$ cat config.mk
export PLATFORM = ihp-sg13g2
export DESIGN_NAME = register_file
export DESIGN_NICKNAME = d
export VERILOG_FILES = /design/src/rtl/regfile_pkg.sv /design/src/rtl/regfile_read_port.sv /design/src/rtl/register_file.sv
export SDC_FILE = /design/constraint.sdc
export NUM_CORES = 2
export LEC_CHECK = 0
export BUFFER_PORTS_ARGS = -buffer_cell sg13g2_buf_4
export CAP_MARGIN = 20
export CORE_MARGIN = 20
export CORE_UTILIZATION = 58
export DETAILED_ROUTE_END_ITERATION = 8
export HOLD_SLACK_MARGIN = 0.1
export PLACE_DENSITY = 0.75
export SYNTH_ARGS = -nofsm -noshare
export SYNTH_HDL_FRONTEND = slang
export SYNTH_SLANG_ARGS = --single-unit
$ cat constraint.sdc
create_clock -name clk -period 1.6 [get_ports clk]
set_input_delay 0.32 -clock clk [delete_from_list [all_inputs] [get_ports clk]]
set_output_delay 0.32 -clock clk [all_outputs]
set_load 0.05 [all_outputs]
$ cat src/rtl/regfile_pkg.sv
// Shared definitions for the MIPS register file: address width, register count and the zero register.
package regfile_pkg;

    localparam int REG_ADDR_WIDTH = 5;
    localparam int NUM_REGS       = 32;

    typedef logic [REG_ADDR_WIDTH-1:0] reg_addr_t;

    localparam reg_addr_t ZERO_REG = 5'd0;

endpackage

$ cat src/rtl/regfile_read_port.sv
// One combinational read port: address decode, register-0 forcing and, when REGFILE_BYPASS_EN is
// defined, write-through forwarding of the in-flight write data.
module regfile_read_port
    import regfile_pkg::*;
#(
    parameter int DATA_WIDTH = 32
) (
    input  logic [DATA_WIDTH-1:0] regs [NUM_REGS],
    input  reg_addr_t             addr,
`ifdef REGFILE_BYPASS_EN
    input  logic                  we,
    input  reg_addr_t             rd,
    input  logic [DATA_WIDTH-1:0] data_in,
`endif
    output logic [DATA_WIDTH-1:0] data
);

    always_comb begin
        data = regs[addr];
`ifdef REGFILE_BYPASS_EN
        if (we && rd != ZERO_REG && rd == addr) begin
            data = data_in;
        end
`endif
        // Register 0 reads zero regardless of what the array holds.
        if (addr == ZERO_REG) begin
            data = '0;
        end
    end

endmodule

$ cat src/rtl/register_file.sv
// MIPS general-purpose register file: 32 registers, two combinational read ports, one clocked write
// port, register 0 hardwired to zero. Optional write-through forwarding under REGFILE_BYPASS_EN.
module register_file
    import regfile_pkg::*;
#(
    parameter int DATA_WIDTH = 32
) (
    input  logic                  clk,
    input  logic                  rst,
    input  logic                  we,
    input  reg_addr_t             rd,
    input  logic [DATA_WIDTH-1:0] dataIn,
    input  reg_addr_t             rs,
    input  reg_addr_t             rt,
    output logic [DATA_WIDTH-1:0] A,
    output logic [DATA_WIDTH-1:0] B
);

    logic [DATA_WIDTH-1:0] regs [NUM_REGS];

    // No handshake: a write with we=1 and rd!=0 is accepted on every rising edge while rst=1.
    always_ff @(posedge clk or negedge rst) begin
        if (!rst) begin
            for (int i = 0; i < NUM_REGS; i++) begin
                regs[i] <= '0;
            end
        end else if (we && rd != ZERO_REG) begin
            regs[rd] <= dataIn;
        end
    end

    regfile_read_port #(.DATA_WIDTH(DATA_WIDTH)) u_port_a (
        .regs    (regs),
        .addr    (rs),
`ifdef REGFILE_BYPASS_EN
        .we      (we),
        .rd      (rd),
        .data_in (dataIn),
`endif
        .data    (A)
    );

    regfile_read_port #(.DATA_WIDTH(DATA_WIDTH)) u_port_b (
        .regs    (regs),
        .addr    (rt),
`ifdef REGFILE_BYPASS_EN
        .we      (we),
        .rd      (rd),
        .data_in (dataIn),
`endif
        .data    (B)
    );

endmodule

$ cat ihp-sg13g2_excerpts/config.mk
# Some lines of ihp-sg13g2/config.mk
# The design's config.mk overrides what is set with ?=.
export DONT_USE_CELLS += \
sg13g2_lgcp_1 \
sg13g2_sighold \
sg13g2_slgcp_1 \
sg13g2_dfrbp_2
export IO_PLACER_V ?= Metal2
export IO_PLACER_H ?= Metal3
export CORE_MARGIN ?= 17.5
export PLACE_DENSITY ?= 0.65
export MIN_ROUTING_LAYER    ?= Metal2
export MAX_ROUTING_LAYER    ?= Metal5
$ cat ihp-sg13g2_excerpts/tech.lef
# Some lines of ihp-sg13g2/lef/sg13g2_tech.lef
LAYER Metal1
  TYPE ROUTING ;
  DIRECTION HORIZONTAL ;
  PITCH 0.42 ;
  WIDTH 0.16 ;
END Metal1
LAYER Metal2
  TYPE ROUTING ;
  DIRECTION VERTICAL ;
  PITCH 0.48 ;
  WIDTH 0.20 ;
END Metal2
LAYER Metal3
  TYPE ROUTING ;
  DIRECTION HORIZONTAL ;
  PITCH 0.42 ;
  WIDTH 0.20 ;
END Metal3
LAYER Metal4
  TYPE ROUTING ;
  DIRECTION VERTICAL ;
  PITCH 0.48 ;
  WIDTH 0.20 ;
END Metal4
LAYER Metal5
  TYPE ROUTING ;
  DIRECTION HORIZONTAL ;
  PITCH 0.42 ;
  WIDTH 0.20 ;
END Metal5
# Some lines of ihp-sg13g2/lef/sg13g2_stdcell.lef
SITE CoreSite
  CLASS CORE ;
  SIZE 0.48 BY 3.78 ;
END CoreSite
$ cat ihp-sg13g2_excerpts/setRC.tcl
# Some lines of ihp-sg13g2/setRC.tcl
# kohm/um and pF/um, for estimates until the routed wires are extracted.
set_layer_rc -layer Metal2 -resistance 2.53519E-03 -capacitance 1.69121E-04
set_layer_rc -layer Metal3 -resistance 1.54329E-03 -capacitance 1.82832E-04
set_layer_rc -layer Metal4 -resistance 6.31424E-04 -capacitance 1.66454E-04
set_layer_rc -layer Metal5 -resistance 6.84051E-04 -capacitance 8.57431E-05
set_wire_rc -signal -resistance 2.07259E-03 -capacitance 1.73072E-04
set_wire_rc -clock -resistance 2.48603E-03 -capacitance 1.44812E-04
$ cat ihp-sg13g2_excerpts/cells.lib
/* An excerpt, not the whole library; the values are those that the flow read. Cells: for some kinds
   of gate, the type with the most instances after synthesis. It also covers part of the worst setup
   path after layout. Some of that path's arcs have their delay table, in full. Other cells,
   attributes and tables are omitted. */
/* ihp-sg13g2/lib/sg13g2_stdcell_typ_1p20V_25C.lib */
library (sg13g2_stdcell_typ_1p20V_25C) {
  delay_model : table_lookup;
  capacitive_load_unit (1,pf);
  leakage_power_unit : "1pW";
  time_unit : "1ns";
  voltage_unit : "1V";
  input_threshold_pct_fall : 50;
  input_threshold_pct_rise : 50;
  nom_temperature : 25;
  nom_voltage : 1.2;
  output_threshold_pct_fall : 50;
  output_threshold_pct_rise : 50;
  slew_lower_threshold_pct_fall : 20;
  slew_lower_threshold_pct_rise : 20;
  slew_upper_threshold_pct_fall : 80;
  slew_upper_threshold_pct_rise : 80;
  operating_conditions (sg13g2_stdcell_typ_1p20V_25C) {
    process : 1;
    temperature : 25;
    voltage : 1.2;
  }
  lu_table_template (TIMING_DELAY_7x7ds1) {
    variable_1 : input_net_transition;
    variable_2 : total_output_net_capacitance;
  }
  cell (sg13g2_a221oi_1) {
    area : 14.5152;
    cell_leakage_power : 157.856;
    pin (Y) {
      direction : "output";
      function : "!((A1*A2)+(B1*B2)+C1)";
      max_capacitance : 0.3;
    }
    pin (A1) {
      direction : "input";
      capacitance : 0.00296655;
      rise_capacitance : 0.00294125;
      fall_capacitance : 0.00299185;
    }
    pin (A2) {
      direction : "input";
      capacitance : 0.00300247;
      rise_capacitance : 0.00305076;
      fall_capacitance : 0.00295419;
    }
    pin (B1) {
      direction : "input";
      capacitance : 0.00292453;
      rise_capacitance : 0.00291621;
      fall_capacitance : 0.00293285;
    }
    pin (B2) {
      direction : "input";
      capacitance : 0.00302059;
      rise_capacitance : 0.00308525;
      fall_capacitance : 0.00295594;
    }
    pin (C1) {
      direction : "input";
      capacitance : 0.0028559;
      rise_capacitance : 0.00293337;
      fall_capacitance : 0.00277843;
    }
  }
  cell (sg13g2_buf_8) {
    area : 23.5872;
    cell_leakage_power : 692.69;
    pin (X) {
      direction : "output";
      function : "A";
      max_capacitance : 2.4;
    }
    pin (A) {
      direction : "input";
      capacitance : 0.00856578;
      rise_capacitance : 0.00870885;
      fall_capacitance : 0.00842272;
    }
  }
  cell (sg13g2_dfrbpq_1) {
    area : 48.9888;
    cell_leakage_power : 510.516;
    pin (Q) {
      direction : "output";
      function : "IQ";
      max_capacitance : 0.3;
    }
    pin (CLK) {
      direction : "input";
      capacitance : 0.00276968;
      rise_capacitance : 0.00296935;
      fall_capacitance : 0.00253673;
    }
    pin (D) {
      direction : "input";
      capacitance : 0.00141962;
      rise_capacitance : 0.00140953;
      fall_capacitance : 0.00142972;
    }
    pin (RESET_B) {
      direction : "input";
      capacitance : 0.00508666;
      rise_capacitance : 0.00509659;
      fall_capacitance : 0.00507838;
    }
    ff (IQ,IQN) {
      clear : "RESET_B'";
      clocked_on : "CLK";
      next_state : "D";
    }
  }
  cell (sg13g2_dfrbpq_2) {
    area : 50.8032;
    pin (Q) {
      direction : "output";
      function : "IQ";
      max_capacitance : 0.6;
      timing () {
        related_pin : "CLK";
        timing_sense : non_unate;
        timing_type : rising_edge;
        cell_rise (TIMING_DELAY_7x7ds1) {
          index_1 ("0.0186, 0.0966, 0.174, 0.3294, 0.6408, 1.263, 2.5074");
          index_2 ("0.001, 0.0468, 0.078, 0.1296, 0.216, 0.36, 0.6");
          values ( \
            "0.167479, 0.239245, 0.282804, 0.354412, 0.474129, 0.673521, 1.006", \
            "0.205028, 0.276785, 0.320311, 0.392013, 0.511729, 0.711206, 1.04357", \
            "0.230715, 0.302456, 0.345941, 0.417511, 0.537241, 0.736556, 1.0695", \
            "0.269105, 0.340814, 0.384362, 0.455974, 0.575667, 0.774967, 1.10725", \
            "0.3243, 0.396061, 0.439583, 0.511148, 0.630938, 0.830225, 1.16242", \
            "0.400433, 0.47233, 0.515871, 0.587529, 0.707205, 0.906748, 1.23883", \
            "0.502744, 0.575123, 0.618683, 0.690349, 0.810033, 1.00941, 1.34157" \
          );
        }
      }
    }
    pin (CLK) {
      direction : "input";
      capacitance : 0.00277906;
      rise_capacitance : 0.00297907;
      fall_capacitance : 0.00254571;
    }
    pin (D) {
      direction : "input";
      capacitance : 0.00142328;
      rise_capacitance : 0.00141333;
      fall_capacitance : 0.00143324;
    }
    pin (RESET_B) {
      direction : "input";
      capacitance : 0.00513072;
      rise_capacitance : 0.00514108;
      fall_capacitance : 0.00512209;
    }
    ff (IQ,IQN) {
      clear : "RESET_B'";
      clocked_on : "CLK";
      next_state : "D";
    }
  }
  cell (sg13g2_mux2_1) {
    area : 18.144;
    cell_leakage_power : 246.339;
    pin (X) {
      direction : "output";
      function : "(!S*A0)+(S*A1)";
      max_capacitance : 0.3;
    }
    pin (A0) {
      direction : "input";
      capacitance : 0.00278055;
      rise_capacitance : 0.00282301;
      fall_capacitance : 0.00273808;
    }
    pin (A1) {
      direction : "input";
      capacitance : 0.00288461;
      rise_capacitance : 0.0029269;
      fall_capacitance : 0.00284232;
    }
    pin (S) {
      direction : "input";
      capacitance : 0.00505031;
      rise_capacitance : 0.00509659;
      fall_capacitance : 0.00500403;
    }
  }
  cell (sg13g2_mux4_1) {
    area : 38.1024;
    pin (X) {
      direction : "output";
      function : "(A0*(!S0*!S1))+(A1*(S0*!S1))+(A2*(!S0*S1))+(A3*(S0*S1))";
      max_capacitance : 0.3;
      timing () {
        related_pin : "A2";
        timing_sense : positive_unate;
        timing_type : combinational;
        cell_rise (TIMING_DELAY_7x7ds1) {
          index_1 ("0.0186, 0.0966, 0.174, 0.3294, 0.6408, 1.263, 2.5074");
          index_2 ("0.001, 0.0234, 0.039, 0.0648, 0.108, 0.18, 0.3");
          values ( \
            "0.14247, 0.223085, 0.268214, 0.34065, 0.460595, 0.660482, 0.993435", \
            "0.176387, 0.257096, 0.302233, 0.37469, 0.494987, 0.694853, 1.02824", \
            "0.204682, 0.286403, 0.331643, 0.404145, 0.524551, 0.724454, 1.05874", \
            "0.24978, 0.334543, 0.379768, 0.452569, 0.572892, 0.772975, 1.10576", \
            "0.31958, 0.409472, 0.45534, 0.528425, 0.648849, 0.848941, 1.18167", \
            "0.419297, 0.519794, 0.567535, 0.641153, 0.761743, 0.961408, 1.29447", \
            "0.552939, 0.674155, 0.726165, 0.802324, 0.92407, 1.12453, 1.45701" \
          );
        }
      }
    }
    pin (A0) {
      direction : "input";
      capacitance : 0.0027824;
      rise_capacitance : 0.00282588;
      fall_capacitance : 0.00273892;
    }
    pin (A1) {
      direction : "input";
      capacitance : 0.00275974;
      rise_capacitance : 0.00280055;
      fall_capacitance : 0.00271894;
    }
    pin (A2) {
      direction : "input";
      capacitance : 0.00278105;
      rise_capacitance : 0.0028228;
      fall_capacitance : 0.0027393;
    }
    pin (A3) {
      direction : "input";
      capacitance : 0.00284281;
      rise_capacitance : 0.00288339;
      fall_capacitance : 0.00280222;
    }
    pin (S0) {
      direction : "input";
      capacitance : 0.00824878;
      rise_capacitance : 0.00983066;
      fall_capacitance : 0.0066669;
    }
    pin (S1) {
      direction : "input";
      capacitance : 0.00501805;
      rise_capacitance : 0.0050733;
      fall_capacitance : 0.0049628;
    }
  }
  cell (sg13g2_nor2b_1) {
    area : 9.072;
    cell_leakage_power : 130.258;
    pin (Y) {
      direction : "output";
      function : "!(A+!B_N)";
      max_capacitance : 0.3;
    }
    pin (A) {
      direction : "input";
      capacitance : 0.00292348;
      rise_capacitance : 0.00299738;
      fall_capacitance : 0.00284958;
    }
    pin (B_N) {
      direction : "input";
      capacitance : 0.00226593;
      rise_capacitance : 0.00229613;
      fall_capacitance : 0.00223574;
    }
  }
  cell (sg13g2_or4_1) {
    area : 14.5152;
    pin (X) {
      direction : "output";
      function : "(A+B+C+D)";
      max_capacitance : 0.3;
      timing () {
        related_pin : "C";
        timing_sense : positive_unate;
        timing_type : combinational;
        cell_fall (TIMING_DELAY_7x7ds1) {
          index_1 ("0.0186, 0.0966, 0.174, 0.3294, 0.6408, 1.263, 2.5074");
          index_2 ("0.001, 0.0234, 0.039, 0.0648, 0.108, 0.18, 0.3");
          values ( \
            "0.166238, 0.252877, 0.294672, 0.356589, 0.454799, 0.615515, 0.882243", \
            "0.191865, 0.279143, 0.320768, 0.382448, 0.481033, 0.642073, 0.908289", \
            "0.213231, 0.301363, 0.343039, 0.405562, 0.50387, 0.664672, 0.931329", \
            "0.247228, 0.338341, 0.380683, 0.443769, 0.542969, 0.704174, 0.971078", \
            "0.297217, 0.393971, 0.437515, 0.501449, 0.600507, 0.762731, 1.03029", \
            "0.365647, 0.474943, 0.520786, 0.586176, 0.686071, 0.84759, 1.11574", \
            "0.463388, 0.592386, 0.643482, 0.712625, 0.816076, 0.978397, 1.24595" \
          );
        }
      }
    }
    pin (A) {
      direction : "input";
      capacitance : 0.00258785;
      rise_capacitance : 0.00260102;
      fall_capacitance : 0.00257468;
    }
    pin (B) {
      direction : "input";
      capacitance : 0.00249715;
      rise_capacitance : 0.00253225;
      fall_capacitance : 0.00246206;
    }
    pin (C) {
      direction : "input";
      capacitance : 0.00246439;
      rise_capacitance : 0.00251537;
      fall_capacitance : 0.00241342;
    }
    pin (D) {
      direction : "input";
      capacitance : 0.00238229;
      rise_capacitance : 0.00248657;
      fall_capacitance : 0.00227801;
    }
  }
}
### Word level (Yosys, flattened, before mapping)

Cells that the tools add are included.

| storage, ports and cells | value |
|---|---|
| output and inout bits | 64 |
| bits in registers | 1,024 |
| input bits | 50 |

| cells by class | value |
|---|---|
| bitwise operators | 3 |
| muxes and demuxes | 11 |
| reductions and logical operators | 5 |
| order comparisons | 4 |

Operator list:

| operator | count |
|---|---|
| 1024-bit bitwise mux | 1 |
| 32-bit binary-select mux with 5-bit select | 2 |
| 32-bit two-way mux | 7 |
| 32-bit demux with 5-bit select | 1 |
| 6-bit greater-or-equal comparator (second input constant) | 3 |
| 5-bit inverter with 6-bit output | 3 |
| 5-bit logical NOT | 2 |
| 6-bit by 1-bit less-than comparator with 1-bit output (second input constant) | 1 |
| 5-bit nonzero test | 1 |
| 1-bit logical AND | 2 |

### Logic depth before layout (Yosys ltp)

| logic depth | value |
|---|---|
| depth after elaboration | 6 |
| mapped depth | 9 |
| mapped depth without buffers | 5 |

### By module

From an unflattened synthesis, not the netlist that was laid out.

| second synthesis, totals | value |
|---|---|
| cell total of the unflattened synthesis | 4,177 |
| area total of the unflattened synthesis | 103,931.3 um2 |

By module, submodules not included:

| module | cells each | area each (um2) | times used |
|---|---|---|---|
| register_file | 2,297 | 71,327.7 | 1 |
| regfile_read_port | 940 | 16,301.8 | 2 |

### Worst setup path after synthesis

Ideal clock, no wire load.

| timing path | value |
|---|---|
| kind | input to output |
| start point | input port rs[1] |
| end point | output port A[16] |
| path buffers | 3 |
| setup slack | -198 ps |
| stages | 7 |
| data arrival time | 1,478 ps |
| data required time | 1,280 ps |
| cell sequence | buf_8 -> nor2b_2 -> buf_8 -> buf_16 -> a221oi_1 -> or4_1 -> a221oi_1 |

| between the ends | value |
|---|---|
| longest elaborated chain between the ends | 5 |
| elaborated cells on any way between the ends | 6 |
| those cells by class | 4 x mux; 1 x bitwise; 1 x reduce/logical |

Ends and longest elaborated chain:

| what | line | RTL |
|---|---|---|
| from (decl) | register_file.sv:13 | `input reg_addr_t rs,` |
| 5-bit inverter with 6-bit output (implied by the code) | regfile_read_port.sv:19 | `data = regs[addr];` |
| 32-bit binary-select mux with 5-bit select | regfile_read_port.sv:19 |  |
| 32-bit two-way mux (implied by the code) (2 in series) | regfile_read_port.sv:19 |  |
| 32-bit two-way mux (*) | regfile_read_port.sv:26 | `if (addr == ZERO_REG) begin` |
| to (decl) | register_file.sv:15 | `output logic [DATA_WIDTH-1:0] A,` |

Mark *: on every way between the ends. The rest lies on a longest branch, timed or not. The select of a mux whose other input is x is not followed.

### Worst setup path after layout

| timing path | value |
|---|---|
| start point | register regs[848] (netlist name) |
| end point | output port A[16] |

| between the ends | value |
|---|---|
| longest elaborated chain between the ends | 4 |

Ends and longest elaborated chain:

| what | line | RTL |
|---|---|---|
| from (decl) | register_file.sv:19 | `logic [DATA_WIDTH-1:0] regs [NUM_REGS];` |
| from (signal, indexed assignment) | register_file.sv:28 | `regs[rd] <= dataIn;` |
| 32-bit binary-select mux with 5-bit select | regfile_read_port.sv:19 |  |
| 32-bit two-way mux (implied by the code) (2 in series) | regfile_read_port.sv:19 |  |
| 32-bit two-way mux | regfile_read_port.sv:26 |  |

No other way between the ends. The select of a mux whose other input is x is not followed.

### Cells and area after synthesis, for the excerpt's cell types

Cells by type:

| library cell | count | area (um2) |
|---|---|---|
| mux2_1 | 1,177 | 21,355.5 |
| dfrbpq_1 | 992 | 48,596.9 |
| mux4_1 | 443 | 16,879.4 |
| buf_8 | 194 | 4,575.9 |
| a221oi_1 | 115 | 1,669.2 |
| nor2b_1 | 72 | 653.2 |
| or4_1 | 3 | 43.5 |
| types not in the excerpt (26) | 682 | 7,443.8 |
| all cells | 3,678 | 101,217.5 |

### Slew, load and delay along the final worst setup path

With extracted wires. A load is pins plus wire; the timer also models wire resistance, so a delay can differ from the table's value at that load.

| launch | value |
|---|---|
| kind | register to output |
| clock arrival at the launching flip-flop | 0.4095 ns |

Arc by arc:

| library cell | pins | transitions | wire delay to the input (ns) | input slew (ns) | fanout | load (pF) | arc delay (ns) | arrival at the output (ns) |
|---|---|---|---|---|---|---|---|---|
| dfrbpq_2 | CLK->Q | rise->rise | 0.0000 | 0.0259 | 2 | 0.0132 | 0.1900 | 0.5995 |
| mux4_1 | A2->X | rise->rise | 0.0002 | 0.0403 | 1 | 0.0081 | 0.1773 | 0.7771 |
| nor2_1 | B->Y | rise->fall | 0.0001 | 0.0527 | 1 | 0.0039 | 0.0395 | 0.8167 |
| or4_1 | C->X | fall->fall | 0.0000 | 0.0355 | 1 | 0.0140 | 0.2222 | 1.0389 |
| a221oi_1 | A1->Y | fall->rise | 0.0003 | 0.0773 | 1 | 0.0273 | 0.3641 | 1.4032 |
| buf_2 | A->X | rise->rise | 0.0011 | 0.3937 | 1 | 0.0096 | 0.1776 | 1.5819 |
| buf_8 | A->X | rise->rise | 0.0001 | 0.0458 | 1 | 0.0548 | 0.0896 | 1.6716 |

| end of the path | value |
|---|---|
| data arrival time | 1.6728 ns |
| data required time | 1.2800 ns |
| setup slack | -0.3928 ns |

==> flow_summary.json <==
{
  "finClkSkew_ps": 0,
  "cts_buffers": 173,
  "grt_antenna_before_repair": 0,
  "grt_pass1_wl_mm": 351,
  "drive_gt1_share_pct": 25.1,
  "grt-ovfl-total": 0,
  "cpPeakStageDelay_ps": 360,
  "ios": 114,
  "p_leak_nw": 4450,
  "place_worst_setup_slack_ps": -712,
  "setup-violations-final": 64,
  "design_area_um2": 123000,
  "synth_cell_types": 33,
  "synth.avg_cell_area_um2": 27.5,
  "die_h_um": 458,
  "fin_crit_ps": 1990,
  "grt_pass1_vias": 39415,
  "synth-seq-area-share_pct": 48.0,
  "rows": 109,
  "largest_reg_flops": 992,
  "crit_chain": "mux4_1, nor2_1, or4_1, a221oi_1, buf_2, buf_8",
  "ff_latch_area_um2": 48800,
  "r2r_setup_slack_ps": 1020,
  "slew_violations": 0,
  "initial_core_util_pct": 58.9,
  "avgViaCountPerCell": 8.21,
  "crit_required_ps": 1280,
  "finalWorstSetupSlack_ps": -393,
  "end_kind": "output pin",
  "htree_levels": 5,
  "syn_nets": 3728,
  "rsz0062_at_grt": "true",
  "drc": 0,
  "r2r-end": "regs[417]",
  "fp.dieArea_um2": 210000,
  "worst_ep_arrival_time_ps": 1670,
  "place_area_um2": 108000,
  "violations": "fanout limit, setup timing",
  "clock_sinks": 992,
  "reg2reg_from": "regs[417]",
  "final-hold-violation-count": 0,
  "finalPower_mw": 78.9,
  "drv_fanout": 1,
  "startpoint_type": "flop",
  "coreArea_um2": 172000,
  "drt_iter0_markers": 2863,
  "grt_max_degree": 17,
  "status": "complete, but fails checks",
  "grt.total_usage_pct": 14.8,
  "setup_tns_ps": -11560,
  "nets": 4749,
  "crit_slowest_cell": "a221oi_1",
  "worst_pin_slew_ps": 394,
  "portBuffers": 113,
  "ir_drop_v": 0.0149,
  "rr_worst_depth": 3,
  "reg_top3": "regs (992)",
  "dr_total_vias": 38579,
  "regMostFlops": "regs",
  "max_freq_ghz": 0.502,
  "synth_cells": 3678,
  "crit_path_max_fanout": 2,
  "path_class": "reg2out",
  "worstSkewPairLatency_ps": 410,
  "hpwl_mm": 180,
  "cap_violations": 0,
  "finalCritPeriodShare_pct": 125,
  "die_w_um": 458,
  "clkTransAtPathRegs_ps": 30,
  "max-slew-margin-rel_pct": 84.3,
  "hold-worst-slack_ps": 305,
  "multi_input_area_um2": 44600,
  "synth-seq-cells": 992,
  "cts_root_buf": "buf_16",
  "ys_warn_count": 1,
  "hold_class": "in2async",
  "clock_path_buffers": 4,
  "p_per_area_nw_per_um2": 642,
  "fill_cells": 6158,
  "syn_area_um2": 101000,
  "wl_mm": 247,
  "first_pass_iters": 5,
  "diodes": 0,
  "tapCellCount": 0,
  "antenna_left": 0,
  "area.growth.synth_to_final_pct": 21.4,
  "cts_tree": "built",
  "gp_congestion": 0.497,
  "avgRoutedWirePerCell_um": 52.6
}
[synthesized netlist by cell type, drive strengths merged]
cell	instances	area share [%]
o21ai	32	0.29
nor2b	77	0.71
a21oi	71	0.64
a221oi	115	1.6
nor4	4	0.086
nand3b	5	0.063
and2	4	0.036
a22oi	65	0.70
nand4	3	0.032
or2	3	0.027
dfrbpq	992	48
and3	3	0.038
buf	472	8.2
a21o	5	0.063
inv	7	0.041
nor3	7	0.070
mux2	1177	21
nor2	79	0.64
nand2b	44	0.41
nand3	6	0.054
nand2	61	0.45
or4	3	0.043
mux4	443	17
[worst max-delay path: cells and delay by family (launching register included)]
| family | cells | cell delay [ps] |
|---|---|---|
| AOI/OAI and AO/OA | 1 | 360 |
| buffers and inverters | 2 | 270 |
| DFF | 1 | 190 |
| and+or+nand+nor | 2 | 260 |
| muxes | 1 | 180 |
[cells by family after synthesis]
| logic type | Yosys count | share of synthesized area, % |
|---|---|---|
| AOI/OAI and AO/OA | 288 | 3.33 |
| buffers and inverters | 479 | 8.23 |
| DFF | 992 | 48.0 |
| muxes | 1620 | 37.8 |
| and+or+nand+nor | 299 | 2.65 |
[final cells by class]
class	count	area share, %
flip-flops and latches	992	39.7
multi-input cells	2207	36.3
repair buffers	1318	17.4
clock buffers	177	6.53
inverters	7	0.0399
[per-stage QoR]
stage	instances	util, %
2_1_floorplan	3678	-
3_3_place_gp	4330	63.1
3_5_place_dp	4336	63.1
4_1_cts	4646	70.8
5_1_grt	4701	71.5
6_report	4701	71.5
[cell usage in the layout, fill, tap and decap left out, types with 4 or more instances in the layout]
cell type / instances
buf_1: 526
nor2_1: 55
buf_8: 275
nor2_2: 24
buf_4: 158
nand2b_1: 42
a22oi_1: 65
nor4_2: 4
buf_16: 324
nor3_2: 4
a21oi_1: 56
dfrbpq_1: 853
buf_2: 180
nor2b_1: 53
nand3_1: 6
dlygate4sd3_1: 32
a21o_1: 5
dfrbpq_2: 139
nand2_2: 25
mux2_1: 1177
mux4_1: 443
a221oi_1: 115
nor2b_2: 24
a21oi_2: 15
nand2_1: 36
nand3b_1: 5
o21ai_1: 32
[routing by layer]
metal | global-route usage [%] | wire length, µm
Metal3 | 23.1 | 107000
Metal2 | 36.1 | 125000
Metal5 | 0 | 73
Metal4 | 1.18 | 14300
[power breakdown]
part	switching, mW	internal [mW]
sequential	2.70	40.0
combinational	4.59	7.56
clock	7.97	16.1
[worst max-delay path by stage]
stage / endpoint / slack (ps) / cells after the start / start
after floorplan: B[23] / -160 / 7 / rt[2]
after global placement: B[31] / -500 / 9 / rt[2]
after detailed placement: B[3] / -710 / 10 / rt[2]
after CTS: A[16] / -470 / 6 / regs[464]
after global routing: A[16] / -570 / 6 / regs[976]
final: A[16] / -390 / 6 / regs[848]
[what timing repair did]
action	4_1_cts	5_1_grt
hold buffers	31	1
pin swaps	141	132
setup endpoints to repair	64	64
resized for setup	426	155
endpoints found under the hold margin	117	1
setup buffers	105	66
cloned	0	0
(Power assumes the default switching activity.)
